$ cat src/rtl/pixel_write_frontend.sv
// rtl/pixel_write_frontend.sv - host pixel capture, display windowing and SRAM write queue
// Optional build macro: PAGE_FLIP_EN (double-buffered writes, page flips on each Vsync fall).
module pixel_write_frontend #(
    parameter int DISP_WIDTH  = 480,
    parameter int DISP_HEIGHT = 272,
    parameter int FIFO_DEPTH  = 8
) (
    input  logic        iCLOCKA,
    input  logic        iRESET,
    input  logic [15:0] iHostData,
    input  logic        iHostWClk,
    input  logic        iHostHsync,
    input  logic        iHostVsync,
    input  logic        iClearErr,
    output logic        oWrValid,
    input  logic        iWrReady,
    output logic [17:0] oWrAddr,
    output logic [23:0] oWrData,
    output logic        oDispPage,
    output logic        oOverflow,
    output logic        oClip
);

    localparam int PW = $clog2(FIFO_DEPTH);
    localparam int EW = 34;
    localparam logic [8:0]  H_LIM = 9'(DISP_WIDTH);
    localparam logic [8:0]  V_LIM = 9'(DISP_HEIGHT);
    localparam logic [PW:0] FULL_CNT = (PW + 1)'(FIFO_DEPTH);

    logic [15:0]   data_s1_q, data_s2_q;
    logic [2:0]    strb_s1_q, strb_s2_q, strb_prev_q;
    logic [2:0]    strb_fall;
    logic          pix_fall, hs_fall, vs_fall;

    logic [8:0]    h_q, h_d;
    logic [8:0]    v_q, v_d;
    logic [16:0]   pix_index;
    logic          in_range;
    logic          wr_page;

    logic [EW-1:0] mem_q [FIFO_DEPTH];
    logic [PW-1:0] wr_idx_q, rd_idx_q;
    logic [PW:0]   cnt_q, cnt_d;
    logic          full, push, pop;
    logic          ovf_evt, clip_evt;
    logic          ovf_q, clip_q;
    logic [EW-1:0] head;

    // Bit order in the strobe vectors: {vsync, hsync, wclk}. Reset to 1 so a
    // release with idle-high strobes produces no spurious edge.
    always_ff @(posedge iCLOCKA or negedge iRESET) begin
        if (!iRESET) begin
            data_s1_q   <= '1;
            data_s2_q   <= '1;
            strb_s1_q   <= '1;
            strb_s2_q   <= '1;
            strb_prev_q <= '1;
        end else begin
            data_s1_q   <= iHostData;
            data_s2_q   <= data_s1_q;
            strb_s1_q   <= {iHostVsync, iHostHsync, iHostWClk};
            strb_s2_q   <= strb_s1_q;
            strb_prev_q <= strb_s2_q;
        end
    end

    assign strb_fall = strb_prev_q & ~strb_s2_q;
    assign pix_fall  = strb_fall[0];
    assign hs_fall   = strb_fall[1];
    assign vs_fall   = strb_fall[2];

`ifdef PAGE_FLIP_EN
    logic wr_page_q;

    always_ff @(posedge iCLOCKA or negedge iRESET) begin
        if (!iRESET) begin
            wr_page_q <= 1'b0;
        end else if (vs_fall) begin
            wr_page_q <= ~wr_page_q;
        end
    end

    assign wr_page   = wr_page_q;
    assign oDispPage = ~wr_page_q;
`else
    assign wr_page   = 1'b0;
    assign oDispPage = 1'b0;
`endif

    assign in_range  = (h_q < H_LIM) && (v_q < V_LIM);
    assign pix_index = 17'(32'(v_q) * DISP_WIDTH + 32'(h_q));

    // A pixel always sees the pre-update pointers; sync strobes then apply,
    // with Vsync taking precedence over Hsync.
    always_comb begin
        h_d = h_q;
        v_d = v_q;
        if (pix_fall && in_range) begin
            h_d = h_q + 9'd1;
        end
        if (vs_fall) begin
            h_d = 9'd0;
            v_d = 9'd0;
        end else if (hs_fall) begin
            h_d = 9'd0;
            v_d = (v_q < V_LIM) ? v_q + 9'd1 : v_q;
        end
    end

    always_ff @(posedge iCLOCKA or negedge iRESET) begin
        if (!iRESET) begin
            h_q <= 9'd0;
            v_q <= 9'd0;
        end else begin
            h_q <= h_d;
            v_q <= v_d;
        end
    end

    assign full     = (cnt_q == FULL_CNT);
    assign pop      = oWrValid && iWrReady;
    assign push     = pix_fall && in_range && (!full || pop);
    assign ovf_evt  = pix_fall && in_range && full && !pop;
    assign clip_evt = pix_fall && !in_range;

    always_comb begin
        cnt_d = cnt_q;
        if (push && !pop) begin
            cnt_d = cnt_q + 1'b1;
        end else if (pop && !push) begin
            cnt_d = cnt_q - 1'b1;
        end
    end

    always_ff @(posedge iCLOCKA or negedge iRESET) begin
        if (!iRESET) begin
            wr_idx_q <= '0;
            rd_idx_q <= '0;
            cnt_q    <= '0;
        end else begin
            cnt_q <= cnt_d;
            if (push) begin
                wr_idx_q <= wr_idx_q + 1'b1;
            end
            if (pop) begin
                rd_idx_q <= rd_idx_q + 1'b1;
            end
        end
    end

    // Storage needs no reset: occupancy is governed solely by the pointers.
    always_ff @(posedge iCLOCKA) begin
        if (push) begin
            mem_q[wr_idx_q] <= {wr_page, pix_index, data_s2_q};
        end
    end

    assign head     = mem_q[rd_idx_q];
    assign oWrValid = (cnt_q != '0);
    assign oWrAddr  = head[33:16];
    assign oWrData  = {8'h00, head[15:0]};

    always_ff @(posedge iCLOCKA or negedge iRESET) begin
        if (!iRESET) begin
            ovf_q  <= 1'b0;
            clip_q <= 1'b0;
        end else begin
            ovf_q  <= ovf_evt  || (ovf_q  && !iClearErr);
            clip_q <= clip_evt || (clip_q && !iClearErr);
        end
    end

    assign oOverflow = ovf_q;
    assign oClip     = clip_q;

endmodule

$ cat config.mk
export PLATFORM = ihp-sg13g2
export DESIGN_NAME = pixel_write_frontend
export DESIGN_NICKNAME = d
export VERILOG_FILES = /design/src/rtl/pixel_write_frontend.sv
export SDC_FILE = /design/constraint.sdc
export NUM_CORES = 1
export LEC_CHECK = 0
export ABC_AREA = 1
export BUFFER_PORTS_ARGS = -buffer_cell sg13g2_buf_2
export CORE_UTILIZATION = 50
export CTS_CLUSTER_SIZE = 7
export DETAILED_ROUTE_END_ITERATION = 10
export HOLD_SLACK_MARGIN = 0.05
export PLACE_DENSITY_LB_ADDON = 0.1
export SLEW_MARGIN = 20
export SYNTH_ARGS = -nofsm -noshare
export SYNTH_HDL_FRONTEND = slang
export SYNTH_SLANG_ARGS = --single-unit
$ cat constraint.sdc
create_clock -name iCLOCKA -period 6.05 [get_ports iCLOCKA]
set_clock_uncertainty 0.05 [all_clocks]
set_input_delay 0.605 -clock iCLOCKA [delete_from_list [all_inputs] [get_ports iCLOCKA]]
set_output_delay 0.605 -clock iCLOCKA [all_outputs]
set_load 0.01 [all_outputs]
Word-level counts from Yosys, hierarchy flattened
Memories as Yosys holds them, arrays and structs flattened.
Cells that the tools add are included.
- bits in writable memories: 264
- register bits: 71
- memories: 1
- memory list (name ; depth ; width ; rd ports ; clocked after Yosys merged registers in ; wr ports ; line ; text):
    mem_q ; 8 ; 33 ; 1 ; 0 ; 1 ; 41 ; logic [EW-1:0] mem_q [FIFO_DEPTH];
- multipliers: 1
- $add $sub $neg: 7
- reduce and logical (&&, ||, !) cells: 25
- bitwise logic cells: 2
- eq/ne operators: 1
- mux-type cells: 10
- $lt $le $gt $ge: 2
- operator list (operator ; count):
    $mux W9 ; 6
    $add A9 B1 Y9 const B ; 2
    $lt A9 B9 Y1 const B ; 2
    $add A17 B9 Y17 ; 1
    $mul A9 B4 Y12 const B ; 1
    $logic_and A1 B1 Y1 ; 11
    $mux W4 ; 2
    $add A3 B1 Y3 const B ; 2
    $reduce_bool A2 Y1 ; 3
    $logic_not A1 Y1 ; 5
    $add A4 B1 Y4 const B ; 1
    $eq A4 B4 Y1 const B ; 1
    $reduce_bool A4 Y1 ; 1
    $sub A4 B1 Y4 const B ; 1
    $and A3 B3 Y3 ; 1
    $logic_or A1 B1 Y1 ; 3
    $not A3 Y3 ; 1
    $reduce_bool A3 Y1 ; 1
    $mux W1 ; 2
    $reduce_and A2 Y1 ; 1

Longest topological paths before layout
Gate-level depths: netlist of the first run.
- depth after elaboration: 8
- mapped depth: 25
- mapped depth without buffers: 24

Worst setup path before layout of the first run
No wires, ideal clock.
- path kind: register -> register
- from: reg v_q[2]
- to: mem mem_q[2][32] (netlist name)
- path slack: 4.131 ns
- clock period less this slack: 1.919 ns
- buffers on the path: 2
- arrival time: 1.751 ns
- library setup time: 0.118 ns
- cell stages (with the launch flop): 23
- path through: dfrbpq_1 > nand2_1 > nand2_1 > nand2_1 > nand2_2 > nand2b_1 > nand2_1 > nand2_2 > nand3_1 > buf_4 > and2_1 > xor2_1 > nand2b_2 > nor2_2 > nand2_2 > nor2_2 > nand2_2 > nor2b_2 > nand2_2 > buf_8 > nand2_2 > nand3_1 > nand2_1
- word-level cells in the longest chain between the ends: 6
- elaborated cells between the ends (all ways): 8
- those cells by class: add/sub: 1; mul: 1; order compare: 1; mux: 2; reduce/logical: 3
- RTL lines (what ; line ; text):
    start, declared ; 36 ; logic [8:0] v_q, v_d;
    start signal, assigned ; 116 ; v_q <= v_d;
    branches (longest 6 deep; another with $add A17 B9 Y17) ; n/a ;
    end, declared ; 41 ;
Several ways; the timed one is not identified.

Worst setup path in the final report of the first run
- from: reg v_q[6]
- to: mem mem_q[0][10] (netlist name)
- word-level cells in the longest chain between the ends: 6
- RTL lines (what ; line ; text):
    $lt A9 B9 Y1 ; 90 ; assign in_range = (h_q < H_LIM) && (v_q < V_LIM);
    $logic_and A1 B1 Y1 ; 90 ;
    $logic_and A1 B1 Y1 (2 in a row) ; 122 ; assign push = pix_fall && in_range && (!full || pop);
    $mux W1 ; 153 ; if (push) begin
    $mux W1 (implied by the code) ; 154 ; mem_q[wr_idx_q] <= {wr_page, pix_index, data_s2_q};
Every way passes these cells.

==> results by stage, run 1 <==
Timing:
- The normalized max-slew margin is 0.761.
- For the pin with the worst max-slew slack, the measured transition is 599 ps.
- The final critical path time including I/O delays and setup is 2810 ps.
- Setup violations remaining at the end of the flow were counted as 0.
- The maximum frequency from static timing analysis is 356 MHz.
- The number of hold-slack violations in the final timing report was 0.
- The total negative slack for setup checks is 0 ps.
- Dividing the final minimum period by the clock period gives 0.465.
- Setup repair after global routing left no endpoint under its margin.
- The total count of max-transition violations in the final report is 0.
- The max-fanout violation count is 0.

Worst setup path:
- The kind of capture point of the worst setup path is a flop.
- The worst-path maximum fanout is 8.
- STA classifies the critical path startpoint as a flop.
- The arrival time of data at the critical path endpoint is 2950 ps.
- The endpoint required time on the critical path is 6190 ps.
- The worst setup path is of the reg -> reg kind.

Power and ir drop:
- The internal power of the cells totals 6.04 mW.
- Of the total power, combinational logic draws 0.225.
- The switching component of the power is 2.00 mW.
- The worst voltage drop across the vdd grid is 4.92 mV.
- The overall power consumption is 8.04 mW.
- Dividing total power by cell area gives a power density of 243 nW/um2.
- The analysis attributes to cell leakage a power of 1580 nW.
- The sequential power share is 0.538.
- Of the total power, the share spent switching nets is 0.249.
- The clock network fraction of design power is 0.237.

GRT:
- The number of global-route vias before repair is 12348.
- Summed over all layers, the global routing overflow is 0.
- The global-route wire length before repair is 80300 um.
- Entering global routing, the biggest net connects 9 pins.
- The number of antenna violations at the first check in global routing is 0.
- The overall routing resource usage is 0.0894.

Routing:
- The highest metal layer with signal wires is Metal5.
- The remaining antenna violation count after routing is 0.
- Dividing the detail-routed via count by the number of cells gives 5.71.
- The final route contains 11844 vias.
- The pre-antenna-repair detailed-routing pass consisted of 5 iterations.
- The routed wire length is 50900 um.
- The total length of routed Metal3 wires is 24000 um.
- In the routed design, unresolved DRC markers number 0.
- The routed length on Metal4 is 831 um.
- In the final routing, the length of wire on Metal2 measures 26000 um.
- After detailed routing, the average wire length per cell comes to 24.5 um.
- The violation count after the first detailed-route iteration is 513.

Die:
- After floorplanning, the core was divided into 62 placement rows.
- In this run the horizontal extent of the chip is 273 um.
- The die is 273 um tall.
- Pin placement for this block handled 69 I/O pins.
- The flow inserted 0 tap cells.
- The die covers 74500 um2.
- For this configuration, the core starts out at a cell density of 0.508.
- The area of the placeable core is 55700 um2.

Clock network:
- The post-CTS setup-driven buffer insertion count is 0.
- Counting every sink on the clock net gives 335.
- After clock tree synthesis, the flow added hold-fix buffers numbering 0.
- Counting the buffers created by CTS gives 57.
- The CTS clock-pin slew for the worst setup and hold paths is 30 ps.
- The later-pin clock latency in the skew report is 320 ps.
- Counting along the longest clock path gives a buffer depth of 3.
- The clock tree from TritonCTS is done.
- CTS placed an instance of buf_8 at the clock tree root.
- The post-cts gate resize count is 0.
- The H-tree was split into 3 levels.

Layout:
- The final net count is 2100.
- The total area of sequential cells is 16400 um2.
- The number of antenna diodes in the final layout is 0.
- The filler cell count is 2982.
- The synthesis-to-layout area growth is 17.2%.
- Summing all multi-input logic gate instances after layout gives 10100 um2.
- The layout cell share with drive strength beyond 1 is 0.0679.

Logic synthesis:
- The total standard cell area after synthesis is 28300 um2.
- Ranked by instance count, the synthesized netlist is headed by dfrbpq_1, nand2_1, a21oi_1, nor2_1, o21ai_1.
- The share of the Yosys chip area taken by registers is 0.580.
- Synthesis produced 1678 cells.
- The main flop type after synthesis is dfrbpq_1.
- The share of synthesized area in the top cell type comes to 0.580.
- The most frequent cell after synthesis is dfrbpq_1.
- Ranked by total cell area, the synthesized netlist is headed by dfrbpq_1, a21oi_1, nand2_1.
- For this run, the number of Yosys warnings is 1.
- The mean post-synth cell area is 16.9 um2.
- The dominant cell type by area after synthesis is dfrbpq_1.
- After synthesis, the netlist uses 30 different library cells.
- The count of state elements after synthesis is 335.

Run:
- The max-capacitance violation count is 0.

Status:
- The flow ran to the end, and the final reports show no timing, DRC or antenna violations.

Worst hold path:
- The min-delay analysis places its worst path in the category reg -> reg.

Placed design:
- The detailed placement HPWL is 38500 um.
- The congestion estimate from routability-driven global placement came to 0.469.
- Input and output buffers added on the ports amount to 58.
==> power by group through the flow <==
stage / Combinational (mW) / Sequential [mW] / Clock, mW
after floorplan: 1.24 / 4.23 / 0
after global placement: 1.79 / 4.34 / 0
after detailed placement: 1.83 / 4.35 / 0
after CTS: 1.84 / 4.33 / 1.92
after global routing: 2.05 / 4.39 / 2.00
final: 1.81 / 4.33 / 1.90
==> worst max-delay path: stages, from the launching register on <==
cell and delay, ps:
dfrbpq_1 250, inv_1 150, nand3_1 110, nand2_1 60, inv_1 50, a21oi_1 160, nand2_1 160, nor2_1 170
inv_2 90, nor2_1 90, inv_1 70, nor3_1 420, buf_1 220, buf_1 180, buf_1 180, buf_1 150
nor2_1 50, a21oi_1 70
==> state kept, by name, summed over array words and instances, names as in the netlist <==
name,count
oClip,1
v_q,9
oOverflow,1
rd_idx_q,3
h_q,9
strb_s1_q,3
data_s2_q,16
wr_idx_q,3
cnt_q,4
data_s1_q,16
strb_s2_q,3
strb_prev_q,3
mem_q,264
==> final timing paths <==
path | startpoint | to | slack [ps] | cells past startpoint
max reg2reg | v_q[6] | mem_q[0][10] | 3240 | 17
min reg2reg | data_s1_q[8] | data_s2_q[8] | 130 | 0
min | data_s1_q[8] | data_s2_q[8] | 130 | 0
max | v_q[6] | mem_q[0][10] | 3240 | 17
min in group asynchronous | iRESET | data_s1_q[11] | 450 | 1
max in group asynchronous | iRESET | v_q[4] | 4310 | 6
==> per-stage QoR <==
step | util | hold WS [ps] | worst slack [ps] | instances | instance area (um2)
floorplan | - | 134 | 4130 | 1950 | 30300
global placement | 0.552 | 134 | 3500 | 2018 | 30800
detailed placement | 0.552 | 134 | 3290 | 2018 | 30800
CTS | 0.595 | 140 | 3240 | 2076 | 33100
global route | 0.595 | 143 | 2990 | 2076 | 33100
finish | 0.595 | 135 | 3240 | 2076 | 33100
==> layout make-up <==
type                    instances  area share
clock buffers                  57      0.0721
clock inverters                 1    0.000164
inverters                     127      0.0213
multi-input cells            1080       0.304
flip-flops and latches        335       0.495
tie cells                     274      0.0600
repair buffers                202      0.0474
==> per-layer routing <==
metal,up-vias,global-route usage
Metal1,6367,-
Metal3,146,0.156
Metal5,-,0
Metal2,5329,0.205
Metal4,2,0.000921
==> cell usage in the layout, fill, tap and decap left out <==
cell type  instances
nand2b_1          52
nor2b_2            1
nand3_1           59
nor2b_1            9
mux2_1            40
nor3_1            16
buf_2             58
dfrbpq_1         335
nor2_2             5
xor2_1             8
buf_1            144
nand2_2           14
tielo             10
o21ai_1          144
xnor2_1           28
and2_1             4
nor2_1           196
inv_4              2
inv_2              2
a22oi_1           32
a21o_1            10
inv_1            124
buf_8              9
a221oi_1          53
buf_16            48
a21oi_1          196
tiehi            264
and3_1             5
nand2_1          206
nand2b_2           2
==> kinds of logic (layout without fill, tap and decap cells) <==
kind of cell	after synthesis	after routing	synth area share
AO/OA/AOI/OAI	435	435	0.153
XOR/XNOR	36	36	0.0185
buffers and inverters	261	387	0.0633
flip-flops	335	335	0.580
multiplexers	40	40	0.0257
other	2	274	0.000513
AND/OR/NAND/NOR	569	569	0.159
(Power assumes the default switching activity.)
==> inputs of run 2 (changes only) <==
- clock period: 6.05 -> 2.5 ns (I/O delays scaled with it)
==> run 2 against run 1 <==
Sequential share of layout area decreased by 0.86 points. Die area unchanged. Combinational power increased by 150%. Critical path depth decreased by 8. Worst setup slack got worse by 3000 ps. Final area increased by 1.8%. Register-to-register slack got worse by 3000 ps. Count of clock-buffer cells in the layout unchanged. Non-clock buffer count increased by 44.
==> results by stage, run 2 (same netlist as run 1, synthesis figures left out) <==
Layout:
- The number of antenna diodes in the final layout is 0.
- The layout cell share with drive strength beyond 1 is 0.0788.
- The library cell used most frequently in the layout, excluding fill and tap cells, is dfrbpq_1.
- Leaving out fill and tap cells, the most frequent cells in the layout are dfrbpq_1, tiehi, nand2_1.
- The register with the most flip-flops in the layout has 264 of them.
- Ranked by flip-flop count, first place goes to mem_q.
- In the final layout, the registers with the most flip-flops are mem_q: 264 flops, data_s1_q: 16 flops, data_s2_q: 16 flops.
- The synthesis-to-layout area growth is 19.2%.
- After routing the design area is 33700 um2.
- The final net count is 2144.

Timing:
- Dividing the final minimum period by the clock period gives 0.890.
- The worst path needs 2230 ps of the cycle, external delays included.
- The total negative slack for setup checks is 0 ps.
- The number of hold-slack violations in the final timing report is 0.
- Setup repair after global routing left no endpoint under its margin.
- Derived from the worst setup path, the maximum achievable clock frequency is 449 MHz.
- The total count of max-transition violations in the final report is 0.
- The transition time at the pin with the least slew margin is 557 ps.
- The normalized max-slew margin is 0.778.
- The max-fanout violation count came to 0.
- Setup violations remaining at the end of the flow were counted as 0.

Status:
- The run finished with clean final reports.

Routing:
- The remaining antenna violation count after routing is 0.
- The first routing iteration left 451 violations.
- The first detailed-routing pass took 4 iterations.
- The routed layout has 11951 vias.
- After detailed routing, the average wire length per cell comes to 23.7 um.
- For this run, design rule violations remaining after detail routing come to 0.
- Using the TritonRoute via totals, the vias-per-cell ratio works out to 5.64.
- Summed over all layers, the routed wires come to 50200 um.

Power and ir drop:
- Power spread over the standard cell area amounts to 578 nW/um2.
- The overall power consumption is 19.5 mW.
- The leakage component of the power is 1570 nW.
- The worst voltage drop across the vdd grid is 8.79 mV.

Worst setup path:
- In this run the worst path has a maximum fanout of 8.
- For this design, the slowest cell found on the critical path is dfrbpq_1.
- The cell that appears most often on the critical path is buf_2.
- The kind of capture point of the worst setup path is an output port.
- The endpoint required time on the critical path is 2200 ps.
- In this design, the stage delay of the slowest critical-path cell is 300 ps.
- The classification of the worst setup path is reg -> out.
- The critical path goes through nand2_1 > inv_2 > buf_2 > buf_2 > buf_1 > a22oi_1 > a21o_1 > o21ai_1 > buf_2.
- The arrival time of data at the critical path endpoint is 1930 ps.
- STA classifies the critical path startpoint as a flop.

GRT:
- Entering global routing, the biggest net connects 9 pins.
- The first global-routing pass estimated 79600 um of wire.
- The number of global-route vias before repair is 12477.
- The number of antenna violations at the first check in global routing is 0.
- After global routing the overflow that remains totals 0.
- In the global route stage, overall resource usage came out at 0.0887.

Die:
- The number of placement rows is 62.
- The floorplan step set the die width to 273 um.
- The die covers 74500 um2.
- After floorplanning, the core was sized to cover 55700 um2.
- The die height is 273 um.
- During I/O placement, the number of pins put on the boundary was 69.
- The initial standard-cell utilization of the core is 0.508.
- Across the placement rows, the number of tap cells is 0.

Clock network:
- The clock tree from TritonCTS is done.
- The H-tree was split into 3 levels.
- The CTS clock-pin slew for the worst setup and hold paths is 20 ps.
- The number of buffers on the longest clock path is 3.
- The cell sitting at the root of the clock tree is a buf_8.
- The later-pin clock latency in the skew report is 320 ps.
- Buffers inserted during clock tree synthesis total 57.
- The number of sinks on the clock net is 335.

Run:
- The max-capacitance violation count is 0.

Placed design:
- The total of buffers placed on input and output ports is 58.
- The detailed placement HPWL is 37800 um.
- The cell area reported after detailed placement is 31000 um2.
- The congestion estimate from routability-driven global placement came to 0.473.

Worst hold path:
- The worst hold path belongs to the class in -> reg.
==> run 2: layout make-up <==
class                      count  area, um2
clock buffer                  57       2390
clock inverter                 1       5.44
fill                        2900      21900
inverter                     127        708
multi-input combinational   1080      10100
sequential                   335      16400
tie                          274       1990
timing repair buffer         246       2150
==> run 2: worst paths after layout <==
| kind | from | end | slack [ps] | cells after the start |
|---|---|---|---|---|
| min in group asynchronous | iRESET | data_s1_q[0] | 140 | 1 |
| worst max-delay path | rd_idx_q[0] | oWrAddr[11] | 270 | 9 |
| worst min register to register | data_s1_q[1] | data_s2_q[1] | 140 | 0 |
| worst min-delay path | iWrReady | rd_idx_q[0] | 90 | 3 |
| worst max register to register | v_q[4] | mem_q[6][31] | 280 | 18 |
| max in group asynchronous | iRESET | wr_idx_q[1] | 1720 | 3 |
==> run 2: power by group <==
group	internal, mW	total (mW)	switching (mW)
Combinational	1.85	4.45	2.60
Clock	3.04	4.61	1.57
Sequential	9.79	10.5	0.666
Total	14.7	19.5	4.83
==> run 2: per-stage QoR <==
stage	setup slack, ps	instances	util	hold WS, ps
after global routing	35.5	2120	0.606	79.0
after global placement	313	2042	0.557	134
after CTS	110	2120	0.606	70.6
after floorplan	581	1950	-	134
after detailed placement	256	2042	0.557	134
final	274	2120	0.606	90.4
==> run 2: metal layers <==
metal / routed length [um] / GRT usage / vias up
Metal4: 618 / 0 / 0
Metal3: 23400 / 0.154 / 108
Metal1: - / - / 6481
Metal5: 0 / 0 / -
Metal2: 26100 / 0.205 / 5362
==> run 2: repair_timing <==
item	in CTS	in global routing
gates resized for setup	0	3
endpoints found under the hold margin	20	0
setup buffers	0	0
hold buffers	20	0
setup endpoints to repair	0	9
==> run 2: worst max-delay path, delay by kind of cell (launching register included) <==
kind	cells	cell delay, ps
buffers and inverters	5	770
AND/OR/NAND/NOR	1	260
AO/OA/AOI/OAI	3	280
flip-flops	1	300
==> inputs of run 3 (changes only) <==
- CORE_UTILIZATION: 50 -> 55
==> run 3 against run 2 <==
Worst setup slack got worse by 1.3 ps. Cell count down 0.33%. Sequential share of layout area increased by 0.076 points. Flip-flop and latch count did not move. Largest cell class unchanged. Total power grew 0.35%. Die area shrank 7.9%. Highest routed layer unchanged. Via count up 1.8%. Clock power is essentially flat.
==> results by stage, run 3 (same netlist as run 1, synthesis figures left out) <==
Worst setup path:
- The arrival time of data at the critical path endpoint is 2360 ps.
- The most critical setup path has its startpoint at v_q[5].
- Across all register-to-register paths, the minimum setup slack is 270 ps.
- On the critical path, the stage with the largest delay is an instance of buf_1.
- On the worst path, the slowest cell contributes a delay of 190 ps.
- By startpoint and endpoint, the worst setup path is classified as reg -> reg.
- The kind of cell with the highest combined delay on the critical path is simple AND/OR/NAND/NOR gates.
- The worst-path maximum fanout is 8.
- At the worst endpoint, the required time is 2630 ps.
- In this run the worst setup path terminates at mem_q[2][31].
- STA classifies the critical path endpoint as a flop.
- In this run the critical register-to-register path is captured at mem_q[2][31].
- The worst register-to-register path has a depth of 18.
- The critical path goes through buf_1 > nand2_2 > inv_1 > nor2_1 > xnor2_1 > xnor2_1 > xnor2_1 > nor2_1 > nand2b_1 > nor2_1 > nand2_1 > nand2_1 > nand2_1 > xnor2_1 > nand2_2 > buf_1 > nand3_1 > o21ai_1.
- The worst setup path is launched from a flop.
- Counting buffers and inverters, the worst setup path is 18 cells deep.
- The startpoint identified for the worst register-to-register timing path is v_q[5].
- The count of buffer and inverter cells on the critical path is 3.
- The most numerous cell type found on the critical path is xnor2_1.

Clock network:
- The CTS clock-pin slew for the worst setup and hold paths is 30 ps.
- In this run, post-CTS repair resized a total of 0 instances.
- The number of buffers on the longest clock path is 3.
- The clock tree from TritonCTS is done.
- The CTS buffer count is 57.
- The H-tree depth is 3.
- The clock net in this run drives a total of 335 sinks.
- The library cell used as clock root buffer is buf_8.
- For the worst-skew pair, the clock arrives at the later sink with an insertion delay of 320 ps.

Power and ir drop:
- The power per cell area is 581 nW/um2.
- The worst voltage drop across the vdd grid is 9.88 mV.
- The leakage component of the power is 1250 nW.

Layout:
- The register with the most flip-flops in the layout has 264 of them.
- Counting flops per register, the top entry is mem_q.
- For this run, the post-layout net count is 2137.
- In the layout the commonest cells are dfrbpq_1, tiehi, nand2_1.
- Of the cells placed in the final design, the portion with a size suffix greater than 1 is 0.0752.
- In the final layout, the registers with the most flip-flops are mem_q: 264 flops, data_s1_q: 16 flops, data_s2_q: 16 flops.
- The repair_antennas step left the layout with diodes totalling 0.
- The cell area after layout is 33700 um2.
- The synthesis-to-layout area growth is 19.0%.
- The filler cell count is 2437.
- Once layout is complete, the utilization of the core stands at 0.668.
- Leaving out fill and tap cells, the most frequent cell in the layout is dfrbpq_1.

Timing:
- The normalized max-slew margin is 0.784.
- Setup repair after global routing left no endpoint under its margin.
- Timing would allow up to 449 MHz.
- In the finished design, the share of the clock period the worst path needs comes to 0.891.
- On the final layout, the worst hold slack is 99.3 ps.
- The max-fanout violation count is 0.
- For the pin with the worst max-slew slack, the measured transition is 542 ps.
- The number of hold-slack violations in the final timing report was 0.
- For the final routed database, the setup TNS stands at 0 ps.
- The number of failing setup endpoints in the final timing report is 0.
- The total count of max-transition violations in the final report was 0.
- The final critical path time including I/O delays and setup is 2230 ps.

Routing:
- The remaining antenna violation count after routing is 0.
- The first-pass iteration count of the detailed router is 4.
- Detailed routing placed a total of 23900 um of wire on Metal3.
- The violation count after the first detailed-route iteration is 581.
- The routed length per placed instance is 24.5 um.
- The routed length on Metal4 is 995 um.
- Summing over every cut layer, the via total after detailed routing is 12167.
- The routed design has 51700 um of wire.
- In the routed design, unresolved DRC markers number 0.
- In the routed layout, each cell is associated on average with a via count of 5.76.
- For this block, wires on Metal2 add up to 26800 um.

GRT:
- The maximum number of pins on one net before global-route repair is 9.
- The number of antenna violations at the first check in global routing came to 0.
- The first global-routing pass estimated 82000 um of wire.
- Summed over all layers, the global routing overflow is 0.
- Across every metal layer, demand over resource in global routing totals 0.0994.
- The number of global-route vias before repair came to 12463.

Die:
- The initial standard-cell utilization of the core is 0.561.
- The number of I/O pins is 69.
- The well tap count is 0.
- The die outline width is 262 um.
- The number of placement rows is 59.
- The die is 262 um tall.
- The area of the die is 68500 um2.
- The area of the placeable core is 50400 um2.

Placed design:
- At the end of routability-driven placement, the weighted congestion stood at 0.474.
- In this run the tool buffered the top-level ports with 58 buffer cells.
- The detailed placement HPWL is 38400 um.
- In this run the cell area measured after placement is 30900 um2.

Worst hold path:
- The type of the most critical hold path is in -> reg.
- The startpoint identified for the worst hold timing path is iWrReady.

Status:
- The flow ran to the end, and the final reports show no timing, DRC or antenna violations.

Run:
- The max-capacitance violation count is 0.
==> run 3: timing repair <==
action	4_1_cts	5_1_grt
hold buffers	20	0
endpoints found under the hold margin	20	0
setup buffers	0	1
endpoints found under the setup margin	0	8
==> run 3: area by class of cell <==
class / count / area [um2] / area share
timing repair buffer: 239 / 2100 / 0.0625
inverter: 127 / 706 / 0.0210
multi-input combinational: 1080 / 10100 / 0.299
clock inverter: 1 / 5.44 / 0.000162
tie: 274 / 1990 / 0.0590
sequential: 335 / 16400 / 0.487
clock buffer: 57 / 2390 / 0.0709
==> run 3: how the worst min path moves through the flow <==
stage	to	slack, ps	cells past startpoint
2_1_floorplan	data_s2_q[0]	130	0
3_3_place_gp	strb_s2_q[1]	130	0
3_5_place_dp	data_s2_q[10]	130	0
4_1_cts	rd_idx_q[0]	80	3
5_1_grt	rd_idx_q[0]	80	3
6_report	rd_idx_q[0]	100	3
==> run 3: tightest hold or removal path: stages <==
cell     delay, ps
buf_2           60
nand2_1         60
xnor2_1         60
==> run 3: stage by stage <==
step / std cells / worst slack, ps / power (mW)
after floorplan: 1950 / 581 / 13.2
after global placement: 2034 / 219 / 14.9
after detailed placement: 2034 / 163 / 15.0
after CTS: 2112 / 122 / 19.7
after global routing: 2113 / 30.5 / 20.5
final: 2113 / 273 / 19.6
==> run 3: where the power goes <==
part / total (mW) / internal (mW) / switching [mW]
clock: 4.61 / 3.04 / 1.57
combinational: 4.50 / 1.86 / 2.65
sequential: 10.5 / 9.79 / 0.680
total: 19.6 / 14.7 / 4.90
==> run 3: metal layers <==
| layer | track usage | share of wire |
|---|---|---|
| Metal2 | 0.234 | 0.52 |
| Metal3 | 0.169 | 0.46 |
| Metal4 | 0.00101 | 0.019 |
| Metal5 | 0 | 0 |
